File: src/rtl/echo_emulator_if.sv
// Trigger/echo bundle between the distance-measurement side (master) and the
// ultrasonic sensor emulator (slave).
interface echo_emulator_if;
    logic       stimulus;
    logic [8:0] distance_cm;
    logic       cathode;
    logic       busy;
    logic       trig_drop;

    modport master (
        output stimulus,
        output distance_cm,
        input  cathode,
        input  busy,
        input  trig_drop
    );

    modport slave (
        input  stimulus,
        input  distance_cm,
        output cathode,
        output busy,
        output trig_drop
    );
endinterface

File: src/rtl/echo_emulator.sv
// Ultrasonic sensor emulator: answers a trigger pulse with an echo pulse after
// a round-trip delay proportional to the programmed target distance, followed
// by a dead time during which further triggers are flagged and ignored.
module echo_emulator #(
    parameter int unsigned CYCLES_PER_CM = 5882,
    parameter int unsigned TRIG_MIN      = 1000,
    parameter int unsigned ECHO_W        = 100,
    parameter int unsigned MAX_CM        = 400,
    parameter int unsigned HOLDOFF       = 6000000
) (
    input  logic            system_clk,
    input  logic            reset,
    echo_emulator_if.slave  bus
);

    // One shared counter times the cm prescaler, the echo width and the holdoff.
    localparam int unsigned PRE_MAX0 = (HOLDOFF > CYCLES_PER_CM) ? HOLDOFF : CYCLES_PER_CM;
    localparam int unsigned PRE_MAX  = (PRE_MAX0 > ECHO_W) ? PRE_MAX0 : ECHO_W;
    localparam int unsigned PRE_W    = $clog2(PRE_MAX + 1);
    localparam int unsigned WID_W    = $clog2(TRIG_MIN + 1);

    localparam logic [PRE_W-1:0] CPC_LAST  = PRE_W'(CYCLES_PER_CM - 1);
    localparam logic [PRE_W-1:0] ECHO_LAST = PRE_W'(ECHO_W - 1);
    localparam logic [PRE_W-1:0] HOLD_LAST = PRE_W'(HOLDOFF - 1);
    localparam logic [WID_W-1:0] TRIG_LIM  = WID_W'(TRIG_MIN);
    localparam logic [8:0]       MAX_CM_W  = 9'(MAX_CM);

    typedef enum logic [2:0] {
        IDLE  = 3'd0,
        TRIG  = 3'd1,
        DELAY = 3'd2,
        ECHO  = 3'd3,
        HOLD  = 3'd4
    } state_t;

    state_t             state_q, state_d;
    logic               s1_q, s2_q, s2_prev_q;
    logic [WID_W-1:0]   wid_q, wid_d;
    logic [PRE_W-1:0]   pre_q, pre_d;
    logic [8:0]         cm_q, cm_d;
    logic [8:0]         d_lat_q, d_lat_d;
    logic               cathode_q, cathode_d;
    logic               busy_q, busy_d;
    logic               trig_drop_q, trig_drop_d;

    logic               s2_rise;
    logic               in_measure;

    assign s2_rise    = s2_q & ~s2_prev_q;
    assign in_measure = (state_q == DELAY) || (state_q == ECHO) || (state_q == HOLD);

    assign bus.cathode   = cathode_q;
    assign bus.busy      = busy_q;
    assign bus.trig_drop = trig_drop_q;

    // Two-flop synchronizer for the asynchronous trigger plus one delayed copy for edges.
    always_ff @(posedge system_clk or negedge reset) begin
        if (!reset) begin
            s1_q      <= 1'b0;
            s2_q      <= 1'b0;
            s2_prev_q <= 1'b0;
        end else begin
            s1_q      <= bus.stimulus;
            s2_q      <= s1_q;
            s2_prev_q <= s2_q;
        end
    end

    // Next-state logic: trigger qualification, distance delay, echo and holdoff timing.
    always_comb begin
        state_d     = state_q;
        wid_d       = wid_q;
        pre_d       = pre_q;
        cm_d        = cm_q;
        d_lat_d     = d_lat_q;

        case (state_q)
            IDLE: begin
                // Only a fresh rising edge starts a trigger; a level already high does not.
                if (s2_rise) begin
                    state_d = TRIG;
                    wid_d   = WID_W'(1);
                end
            end
            TRIG: begin
                if (s2_q) begin
                    if (wid_q < TRIG_LIM) begin
                        wid_d = wid_q + WID_W'(1);
                    end
                end else begin
                    // Falling edge of the trigger: qualify its width and latch the distance.
                    wid_d = '0;
                    pre_d = '0;
                    cm_d  = '0;
                    if (wid_q >= TRIG_LIM) begin
                        d_lat_d = bus.distance_cm;
                        if ((bus.distance_cm != 9'd0) && (bus.distance_cm <= MAX_CM_W)) begin
                            state_d = DELAY;
                        end else begin
                            state_d = HOLD;
                        end
                    end else begin
                        state_d = IDLE;
                    end
                end
            end
            DELAY: begin
                // Prescaler wraps once per cm; cm counter reaching d_lat ends the delay.
                if (pre_q == CPC_LAST) begin
                    pre_d = '0;
                    if ((cm_q + 9'd1) == d_lat_q) begin
                        cm_d    = '0;
                        state_d = ECHO;
                    end else begin
                        cm_d = cm_q + 9'd1;
                    end
                end else begin
                    pre_d = pre_q + PRE_W'(1);
                end
            end
            ECHO: begin
                if (pre_q == ECHO_LAST) begin
                    pre_d   = '0;
                    state_d = HOLD;
                end else begin
                    pre_d = pre_q + PRE_W'(1);
                end
            end
            HOLD: begin
                if (pre_q == HOLD_LAST) begin
                    pre_d   = '0;
                    state_d = IDLE;
                end else begin
                    pre_d = pre_q + PRE_W'(1);
                end
            end
            default: begin
                state_d = IDLE;
                wid_d   = '0;
                pre_d   = '0;
                cm_d    = '0;
            end
        endcase

        // Outputs are registered from the next state so they line up with the state change.
        cathode_d   = (state_d == ECHO);
        busy_d      = (state_d == DELAY) || (state_d == ECHO) || (state_d == HOLD);
        trig_drop_d = s2_rise && in_measure;
    end

    // State, counters and registered outputs; reset clears outputs without a clock edge.
    always_ff @(posedge system_clk or negedge reset) begin
        if (!reset) begin
            state_q     <= IDLE;
            wid_q       <= '0;
            pre_q       <= '0;
            cm_q        <= '0;
            d_lat_q     <= '0;
            cathode_q   <= 1'b0;
            busy_q      <= 1'b0;
            trig_drop_q <= 1'b0;
        end else begin
            state_q     <= state_d;
            wid_q       <= wid_d;
            pre_q       <= pre_d;
            cm_q        <= cm_d;
            d_lat_q     <= d_lat_d;
            cathode_q   <= cathode_d;
            busy_q      <= busy_d;
            trig_drop_q <= trig_drop_d;
        end
    end

endmodule
File: src/flat_wrapper.sv
// flat-port wrapper written by rule: the top's interface ports become plain ports
module echo_emulator_flat 
#(
    parameter int unsigned CYCLES_PER_CM = 5882,
    parameter int unsigned TRIG_MIN      = 1000,
    parameter int unsigned ECHO_W        = 100,
    parameter int unsigned MAX_CM        = 400,
    parameter int unsigned HOLDOFF       = 6000000
)
  (system_clk, reset, bus_stimulus, bus_distance_cm, bus_cathode, bus_busy, bus_trig_drop);
  echo_emulator_if bus_i ();
  input  logic system_clk;
  input  logic reset;
  input wire logic [$bits(bus_i.stimulus)-1:0] bus_stimulus;
  input wire logic [$bits(bus_i.distance_cm)-1:0] bus_distance_cm;
  output wire logic [$bits(bus_i.cathode)-1:0] bus_cathode;
  output wire logic [$bits(bus_i.busy)-1:0] bus_busy;
  output wire logic [$bits(bus_i.trig_drop)-1:0] bus_trig_drop;
  assign bus_i.stimulus = bus_stimulus;
  assign bus_i.distance_cm = bus_distance_cm;
  assign bus_cathode = bus_i.cathode;
  assign bus_busy = bus_i.busy;
  assign bus_trig_drop = bus_i.trig_drop;
  echo_emulator #(.CYCLES_PER_CM(CYCLES_PER_CM), .TRIG_MIN(TRIG_MIN), .ECHO_W(ECHO_W), .MAX_CM(MAX_CM), .HOLDOFF(HOLDOFF)) u_core (.system_clk(system_clk), .reset(reset), .bus(bus_i));
endmodule
File: config.mk
export PLATFORM = ihp-sg13g2
export DESIGN_NAME = echo_emulator_flat
export DESIGN_NICKNAME = d
export VERILOG_FILES = /design/src/rtl/echo_emulator_if.sv /design/src/rtl/echo_emulator.sv /design/src/flat_wrapper.sv
export SDC_FILE = /design/constraint.sdc
export NUM_CORES = 1
export LEC_CHECK = 0
export BUFFER_PORTS_ARGS = -buffer_cell sg13g2_buf_2
export CORE_MARGIN = 20
export CORE_UTILIZATION = 35
export DETAILED_ROUTE_END_ITERATION = 16
export PLACE_DENSITY_LB_ADDON = 0.3
export SYNTH_ARGS = -nofsm -noshare
export SYNTH_HDL_FRONTEND = slang
export SYNTH_SLANG_ARGS = --single-unit
File: constraint.sdc
create_clock -name system_clk -period 1.3 [get_ports system_clk]
set_input_delay 0.26 -clock system_clk [delete_from_list [all_inputs] [get_ports system_clk]]
set_output_delay 0.26 -clock system_clk [all_outputs]
set_load 0.02 [all_outputs]
==> impl_metrics.json, run 1 <==
{
  "status": "finished, violations left",
  "violations": "max-fanout violations, negative setup slack",
  "slowest_delay_ps": 200,
  "antenna_found_initial": 0,
  "num_rows": 34,
  "syn-cell-area_mm2": 0.00608,
  "max_freq_mhz": 692,
  "initial_core_util": 0.360,
  "syn_avg_cell_area_um2": 16.8,
  "crit_arrival_ps": 1660,
  "antenna_left": 0,
  "crit_fanout": 4,
  "cts_made_buffers": 17,
  "crit_type": "reg -> reg",
  "cts_htree_levels": 4,
  "grt_max_degree": 17,
  "drive_above_1_share": 0.194,
  "total_power_w": 0.00401,
  "first_pass_iters": 4,
  "drt_iter0_markers": 145,
  "area_growth_syn_to_layout_pct": 24.8,
  "cp_cell_sequence": "nand3_1 > buf_2 > nor4_1 > nor4_2 > a22oi_1 > a21o_2 > buf_2 > o21ai_1 > a21o_1",
  "min_period_over_period": 1.11,
  "taps": 0,
  "setup_viol": 16,
  "grt_usage": 0.0512,
  "slew_headroom": 0.902,
  "clk_pin_slew_ps": 30,
  "antenna_cells": 0,
  "netlist_instances": 363,
  "dieArea_mm2": 0.0295,
  "crit_top_cell": "buf_2",
  "ios": 15,
  "root_buffer": "buf_4",
  "wl_per_cell_um": 21.2,
  "fin_skew_ps": 4.34,
  "min_period_ps": 1440,
  "regArea_mm2": 0.00295,
  "numClockSinks": 60,
  "tritoncts": "done",
  "startpoint_type": "flop",
  "worstMarginPinSlew_ps": 245,
  "final.setup.tns_ps": -1150,
  "core_area_mm2": 0.0169,
  "ys_seq_elements": 60,
  "required_ps": 1520,
  "vias": 2886,
  "dieHeight_um": 172,
  "die_w_um": 172,
  "hp-class": "in -> reg",
  "wl_um": 10600,
  "port_buffers": 14,
  "yosysSeqAreaShare": 0.483,
  "multi_input_area_mm2": 0.00300,
  "clock_latency_ps": 330,
  "grt_pass1_vias": 3009,
  "hpwlAfterDp_um": 8070,
  "p_per_area_mw_per_mm2": 528,
  "drc": 0,
  "grt_overflow": 0,
  "finalHoldViolCount": 0,
  "cp-end-kind": "flop",
  "crit_slowest_cell": "nor4_1",
  "report.final.slew_viol_count": 0,
  "synth_warnings": 1,
  "drv_fanout": 1,
  "maxCapViolCount": 0,
  "whs_ps": 111,
  "rsz0062_at_grt": "yes",
  "setup_slack_ps": -144,
  "place.gp.congestion": 0.481,
  "ir_worst_vdd_uv": 4930,
  "p_leak_nw": 620,
  "nets": 511,
  "cts_buffer_depth": 2,
  "syn_nets": 375,
  "grt_pass1_wl_um": 17000,
  "fillers": 1035,
  "ys_types": 37,
  "routed_via_density": 5.76
}
where the power goes:
group	internal [W]	switching, W
combinational	0.0000254	0.0000412
clock	0.000934	0.000534
sequential	0.00247	0.00000144
total	0.00343	0.000577
cell usage in the layout (no fill, tap or decap), types with 3 or more instances in the layout:
| master | count |
|---|---|
| a21o_1 | 10 |
| a21oi_1 | 10 |
| a21oi_2 | 5 |
| a22oi_1 | 7 |
| and2_1 | 10 |
| and3_1 | 4 |
| and4_1 | 4 |
| and4_2 | 4 |
| buf_1 | 97 |
| buf_2 | 25 |
| buf_8 | 22 |
| dfrbpq_1 | 53 |
| dfrbpq_2 | 7 |
| inv_1 | 19 |
| mux2_1 | 7 |
| nand2_1 | 27 |
| nand2b_1 | 9 |
| nand3_1 | 17 |
| nand3b_1 | 3 |
| nand4_1 | 12 |
| nor2_1 | 38 |
| nor2_2 | 6 |
| nor3_1 | 5 |
| nor3_2 | 9 |
| nor4_1 | 7 |
| nor4_2 | 5 |
| o21ai_1 | 24 |
| or3_1 | 3 |
| xnor2_1 | 15 |
| xor2_1 | 18 |
sequential cells by signal, summed over array words and instances, names as in the netlist:
| signal | count |
|---|---|
| u_core.pre_q | 23 |
| u_core.s2_q | 1 |
| u_core.bus.trig_drop | 1 |
| u_core.s1_q | 1 |
| u_core.bus.busy | 1 |
| u_core.state_q | 3 |
| u_core.s2_prev_q | 1 |
| u_core.wid_q | 10 |
| u_core.cm_q | 9 |
| u_core.d_lat_q | 9 |
| u_core.bus.cathode | 1 |
cells by family after synthesis:
logic type             after synthesis  share of synthesized area
XOR/XNOR                            33                     0.0788
buffers and inverters               29                     0.0465
AO/OA/AOI/OAI                       57                     0.0966
flip-flops                          60                      0.483
AND/OR/NAND/NOR                    177                      0.274
multiplexers                         7                     0.0209
critical path, delay by kind of cell (launching register included):
family                 cells  cell delay [ps]
AND/OR/NAND/NOR            3              420
AO/OA/AOI/OAI              4              510
buffers and inverters      2              220
flip-flops                 1              190
through the flow:
stage               setup slack (ps)  cells  cell area (µm²)   util
CTS                             -137    494             7350  0.435
global route                    -250    501             7590  0.449
global placement                -201    463             6790  0.402
finish                          -144    501             7590  0.449
detailed placement              -237    463             6790  0.402
floorplan                       1.36    363             6080      -
timing repair:
| item | in CTS | in global routing |
|---|---|---|
| endpoints found under the setup margin | 22 | 37 |
| endpoints found under the hold margin | 1 | 0 |
| cloned | 0 | 0 |
| hold buffers | 1 | 0 |
| setup buffers | 10 | 8 |
| resized for setup | 11 | 33 |
| pin swaps | 20 | 20 |
routing by layer:
metal,vias up,wire length [µm],GRT usage
Metal5,-,0,0
Metal4,0,194,0
Metal3,32,4790,0.0863
Metal2,1256,5640,0.122
Metal1,1598,-,-
area by class of cell:
type	instances	share of cell area
clock buffers	17	0.0516
clock inverters	4	0.00287
inverters	16	0.0122
multi-input cells	274	0.395
flip-flops and latches	60	0.389
repair buffers	130	0.149
synth_stat cells:
cell	n	area, µm²
nor3_1	12	109
xor2_1	18	261
buf_4	1	14.5
or2_2	1	10.9
buf_2	4	36.3
nand3_1	17	154
inv_1	15	81.6
a21oi_2	3	43.5
and4_1	5	72.6
nand4_1	12	131
nor2b_1	3	27.2
or3_1	3	38.1
nand2_1	28	203
buf_8	5	118
or2_1	1	9.07
xnor2_1	15	218
o21ai_1	24	218
nor2_1	43	312
or3_2	1	14.5
and3_1	5	63.5
dfrbpq_1	60	2940
a21o_2	1	14.5
a21o_1	10	127
a21oi_1	12	109
and2_1	12	109
nor4_2	2	43.5
a22oi_1	7	75.9
buf_1	3	21.8
nor4_1	10	109
and4_2	3	49.0
mux2_1	7	127
nor2_2	1	10.9
nand3b_1	3	38.1
nand2b_1	11	99.8
inv_4	1	10.9
nor3_2	2	32.7
or4_1	2	29.0
path summary, 6_finish.rpt:
path                                    startpoint           endpoint  slack [ps]  cells past startpoint
worst max register to register      u_core.cm_q[1]     u_core.cm_q[3]        -140                      9
worst min-delay path            bus_distance_cm[7]  u_core.d_lat_q[7]         110                      3
worst max-delay path                u_core.cm_q[1]     u_core.cm_q[3]        -140                      9
worst min register to register         u_core.s1_q        u_core.s2_q         190                      0
max in group asynchronous                    reset   u_core.pre_q[14]         740                      3
min in group asynchronous                    reset  u_core.d_lat_q[6]         160                      1
Note: power is estimated with default switching activity, not from simulation.
==> run 2: changes to the inputs <==
--- a/config.mk
+++ b/config.mk
@@ -7,9 +7,10 @@
 export LEC_CHECK = 0
 export BUFFER_PORTS_ARGS = -buffer_cell sg13g2_buf_2
 export CORE_MARGIN = 20
-export CORE_UTILIZATION = 35
+export CORE_UTILIZATION = 40
 export DETAILED_ROUTE_END_ITERATION = 16
 export PLACE_DENSITY_LB_ADDON = 0.3
+export SKIP_LAST_GASP = 1
 export SYNTH_ARGS = -nofsm -noshare
 export SYNTH_HDL_FRONTEND = slang
 export SYNTH_SLANG_ARGS = --single-unit
==> impl_metrics.json, run 2 (synthesized netlist as in run 1, its figures left out) <==
{
  "status": "finished, violations left",
  "violations": "max-fanout violations, negative setup slack",
  "utilization": 0.524,
  "crit_arrival_ps": 1630,
  "finalHoldViolCount": 0,
  "rrSetupSlack_ps": -110,
  "cts_buffer_depth": 2,
  "min_period_over_period": 1.09,
  "p_leak_nw": 469,
  "min-delay-start": "bus_distance_cm[6]",
  "num_rows": 31,
  "required_ps": 1520,
  "area_growth_syn_to_layout_pct": 24.0,
  "cp-end-kind": "flop",
  "wl_metal3_um": 4670,
  "initial_core_util": 0.422,
  "fillers": 817,
  "vias": 2932,
  "wl_metal4_um": 203,
  "crit_type": "reg -> reg",
  "worstMarginPinSlew_ps": 296,
  "largest_registers": "u_core.pre_q (23), u_core.wid_q (10)",
  "fin_cells": 493,
  "slew_headroom": 0.882,
  "grt_usage": 0.0584,
  "wl_metal2_um": 6020,
  "r2r_start": "u_core.d_lat_q[5]",
  "taps": 0,
  "rsz0062_at_grt": "yes",
  "largest_reg_flops": 23,
  "core_area_mm2": 0.0144,
  "layout_commonest_cell": "buf_1",
  "hpwlAfterDp_um": 7980,
  "dieHeight_um": 163,
  "drive_above_1_share": 0.205,
  "regMostFlops": "u_core.pre_q",
  "antenna_left": 0,
  "rr_worst_depth": 10,
  "ir_worst_vdd_uv": 8500,
  "min_period_ps": 1410,
  "root_buffer": "buf_4",
  "hp-class": "in -> reg",
  "maxCapViolCount": 0,
  "drv_fanout": 1,
  "clk_pin_slew_ps": 30,
  "nets": 503,
  "startpoint_type": "flop",
  "die_w_um": 163,
  "dieArea_mm2": 0.0267,
  "report.final.slew_viol_count": 0,
  "grt_overflow": 0,
  "setup_slack_ps": -113,
  "r2r_end": "u_core.cm_q[1]",
  "numClockSinks": 60,
  "grt_pass1_wl_um": 17800,
  "cts_htree_levels": 4,
  "grt_max_degree": 17,
  "whs_path_depth": 3,
  "wl_per_cell_um": 22.1,
  "setup_viol": 10,
  "dp_cells": 455,
  "fin_skew_ps": 6.26,
  "routed_via_density": 5.95,
  "ios": 15,
  "drt_iter0_markers": 144,
  "first_pass_iters": 4,
  "port_buffers": 14,
  "wl_um": 10900,
  "max_freq_mhz": 708,
  "p_per_area_mw_per_mm2": 531,
  "layout_common_cells": "buf_1, dfrbpq_1, nor2_1, buf_2, nand2_1",
  "antenna_cells": 0,
  "hold_path_end": "u_core.d_lat_q[6]",
  "cts_made_buffers": 17,
  "place.gp.congestion": 0.475,
  "drc": 0,
  "tritoncts": "done",
  "clock_latency_ps": 330,
  "crit_fanout": 6,
  "antenna_found_initial": 0,
  "grt_pass1_vias": 2961
}
run 2: cell count changes in the layout (fill, tap and decap cells not counted), sizes merged:
cell	delta
buf	-8
run 2: per-layer routing:
layer   global-route usage  up-vias  part of all wire
Metal5                   0        -                 0
Metal4                   0        0             0.019
Metal3              0.0925       52              0.43
Metal2               0.148     1304              0.55
Metal1                   -     1576                 -
run 2: area by class of cell:
type,count,area (µm²),area share
clock buffer,17,392,0.0520
clock inverter,4,21.8,0.00289
inverter,16,92.5,0.0123
multi-input combinational,274,2990,0.397
sequential,60,2950,0.392
timing repair buffer,122,1090,0.144
run 2: repair_timing:
item	4_1_cts	5_1_grt
endpoints found under the hold margin	1	0
setup buffers	9	8
pin swaps	17	25
endpoints found under the setup margin	18	42
hold buffers	1	0
gates resized for setup	11	32
run 2: worst max path at each step:
stage,end,slack (ps),from
CTS,u_core.cm_q[6],-110,u_core.cm_q[5]
detailed placement,u_core.cm_q[6],-180,u_core.d_lat_q[5]
global route,u_core.cm_q[1],-190,u_core.cm_q[2]
finish,u_core.cm_q[1],-110,u_core.d_lat_q[5]
floorplan,u_core.cm_q[3],1,u_core.cm_q[2]
global placement,u_core.cm_q[6],-150,u_core.d_lat_q[5]
run 2: power by group:
part | switching [W] | internal [W]
Sequential | 0.00000151 | 0.00247
Clock | 0.000533 | 0.000935
Combinational | 0.0000383 | 0.0000251
run 2: critical path, cell delays in order, from the launching register on:
cell and delay, ps:
dfrbpq_2 190, xor2_1 100, buf_2 110, buf_1 80, buf_1 70, or4_1 160
a22oi_1 130, a21o_2 190, buf_8 100, o21ai_1 60, a21o_1 120
run 2: through the flow:
stage / hold slack (ps) / cell area, µm² / worst slack, ps / TNS [ps] / total power, W
finish: 98.3 / 7540 / -113 / -693 / 0.00400
CTS: 80.7 / 7340 / -115 / -662 / 0.00403
global placement: 184 / 6770 / -150 / -1170 / 0.00256
floorplan: 184 / 6080 / 1.36 / 0 / 0.00250
global route: 79.8 / 7540 / -195 / -1930 / 0.00412
detailed placement: 188 / 6770 / -176 / -1180 / 0.00256
==> run 3: changes to the inputs <==
--- a/config.mk
+++ b/config.mk
@@ -5,7 +5,7 @@
 export SDC_FILE = /design/constraint.sdc
 export NUM_CORES = 1
 export LEC_CHECK = 0
-export BUFFER_PORTS_ARGS = -buffer_cell sg13g2_buf_2
+export BUFFER_PORTS_ARGS = -buffer_cell sg13g2_buf_1
 export CORE_MARGIN = 20
 export CORE_UTILIZATION = 40
 export DETAILED_ROUTE_END_ITERATION = 16
==> impl_metrics.json, run 3 (synthesized netlist as in run 1, its figures left out) <==
{
  "num_rows": 31,
  "crit_fanout": 5,
  "clk_pin_slew_ps": 30,
  "comb_power_share": 0.015,
  "grt.metal3_usage": 0.0933,
  "antenna_found_initial": 0,
  "core_area_mm2": 0.0144,
  "grt_pass1_wl_um": 17200,
  "finalHoldViolCount": 0,
  "r2r_end": "u_core.cm_q[5]",
  "slew_headroom": 0.889,
  "hp-class": "in -> reg",
  "rsz0062_at_grt": "yes",
  "p_leak_nw": 469,
  "layout_commonest_cell": "buf_1",
  "ir_worst_vdd_uv": 22100,
  "taps": 0,
  "power_frac_clock": 0.367,
  "status": "finished, violations left",
  "crit_type": "reg -> reg",
  "grt_max_degree": 17,
  "maxCapViolCount": 0,
  "required_ps": 1510,
  "gr-max-usage-layer": "Metal2",
  "grt_pass1_vias": 2964,
  "cts_buffer_depth": 2,
  "clock_latency_ps": 330,
  "root_buffer": "buf_4",
  "sequentialPowerShare": 0.618,
  "nets": 509,
  "antenna_cells": 0,
  "antenna_left": 0,
  "rr_worst_depth": 10,
  "largest_registers": "u_core.pre_q (23), u_core.wid_q (10)",
  "intPower_w": 0.00343,
  "port_buffers": 14,
  "routed_via_density": 5.83,
  "cp-end-kind": "flop",
  "numClockSinks": 60,
  "cts_htree_levels": 4,
  "fillers": 824,
  "fin_cells": 499,
  "report.final.slew_viol_count": 0,
  "place.gp.congestion": 0.477,
  "wl_per_cell_um": 21.0,
  "whs_ps": 95.9,
  "setup_slack_ps": -123,
  "largest_reg_flops": 23,
  "whs_path_depth": 3,
  "final.setup.tns_ps": -739,
  "min_period_over_period": 1.09,
  "violations": "max-fanout violations, negative setup slack",
  "regMostFlops": "u_core.pre_q",
  "grtUsagemetal4": 0,
  "hold_path_end": "u_core.d_lat_q[6]",
  "wl_um": 10500,
  "setup_viol": 10,
  "swShare": 0.144,
  "rrSetupSlack_ps": -120,
  "area_growth_syn_to_layout_pct": 24.0,
  "p_per_area_mw_per_mm2": 531,
  "p_sw_w": 0.000576,
  "min-delay-start": "bus_distance_cm[6]",
  "r2r_start": "u_core.cm_q[2]",
  "drive_above_1_share": 0.170,
  "die_w_um": 163,
  "use_metal2": 0.137,
  "crit_arrival_ps": 1640,
  "vias": 2908,
  "drv_fanout": 1,
  "dieHeight_um": 163,
  "layout_common_cells": "buf_1, dfrbpq_1, nor2_1, nand2_1, o21ai_1",
  "grt_usage": 0.0564,
  "cts_made_buffers": 17,
  "initial_core_util": 0.422,
  "total_power_w": 0.00400,
  "drt_iter0_markers": 121,
  "startpoint_type": "flop",
  "dp_cells": 458,
  "dieArea_mm2": 0.0267,
  "fin_skew_ps": 8.86,
  "ios": 15,
  "tritoncts": "done",
  "first_pass_iters": 4,
  "drc": 0,
  "hpwlAfterDp_um": 7940,
  "min_period_ps": 1420,
  "worstMarginPinSlew_ps": 278,
  "grt_overflow": 0,
  "max_freq_mhz": 703
}
## run 3: changes by cell type in the layout (fill, tap and decap cells not counted), moves of 2 or more
cell,before,now
buf_1,82,103
buf_4,5,3
nand2_2,2,0
nand2_1,26,28
buf_2,28,15
## run 3: metal layers
| metal | wire length [µm] | vias up | share of wire |
|---|---|---|---|
| Metal1 | - | 1587 | - |
| Metal2 | 5750 | 1276 | 0.55 |
| Metal3 | 4490 | 42 | 0.43 |
| Metal4 | 204 | 3 | 0.019 |
| Metal5 | 28 | - | 0.0027 |
## run 3: final cells by class
class,count,area [µm²],area share
clock buffers,17,392,0.0519
multi-input cells,274,2990,0.396
flip-flops and latches,60,2960,0.392
clock inverters,4,21.8,0.00289
repair buffers,128,1090,0.145
inverters,16,92.5,0.0123
## run 3: power by group through the flow
stage	clock network [W]	registers (W)	logic [W]
finish	0.00147	0.00247	0.0000599
CTS	0.00149	0.00247	0.0000609
global placement	0	0.00249	0.0000582
global route	0.00158	0.00247	0.0000672
floorplan	0	0.00250	0.00000839
detailed placement	0	0.00249	0.0000587
## run 3: worst max path at each step
stage                   start             end  slack (ps)  cells past startpoint
3_5_place_dp   u_core.cm_q[5]  u_core.cm_q[1]        -170                      8
6_report       u_core.cm_q[2]  u_core.cm_q[5]        -120                     10
4_1_cts        u_core.cm_q[0]  u_core.cm_q[1]        -140                      9
2_1_floorplan  u_core.cm_q[2]  u_core.cm_q[3]           1                      9
5_1_grt        u_core.cm_q[2]  u_core.cm_q[5]        -220                     10
3_3_place_gp   u_core.cm_q[5]  u_core.cm_q[6]        -110                      8
## run 3: stage by stage
| stage | cell area (µm²) | worst slack (ps) | utilization |
|---|---|---|---|
| after floorplan | 6080 | 1.36 | - |
| after global placement | 6750 | -113 | 0.469 |
| after detailed placement | 6750 | -174 | 0.469 |
| after CTS | 7280 | -138 | 0.506 |
| after global routing | 7540 | -224 | 0.524 |
| final | 7540 | -123 | 0.524 |
## run 3: critical path, stage by stage (launching register included)
cell      delay, ps
dfrbpq_2        200
nand3_1         110
buf_2           110
xnor2_1          90
or4_1           190
a22oi_1         130
a21o_2          180
buf_2           100
buf_8            70
a21oi_2          30
a21o_1          110
## run 3: repair_timing
action	4_1_cts	5_1_grt
setup buffers	7	15
hold buffers	1	0
endpoints found under the hold margin	1	0
pin swaps	11	25
endpoints found under the setup margin	16	36
resized for setup	12	30
cloned	0	0
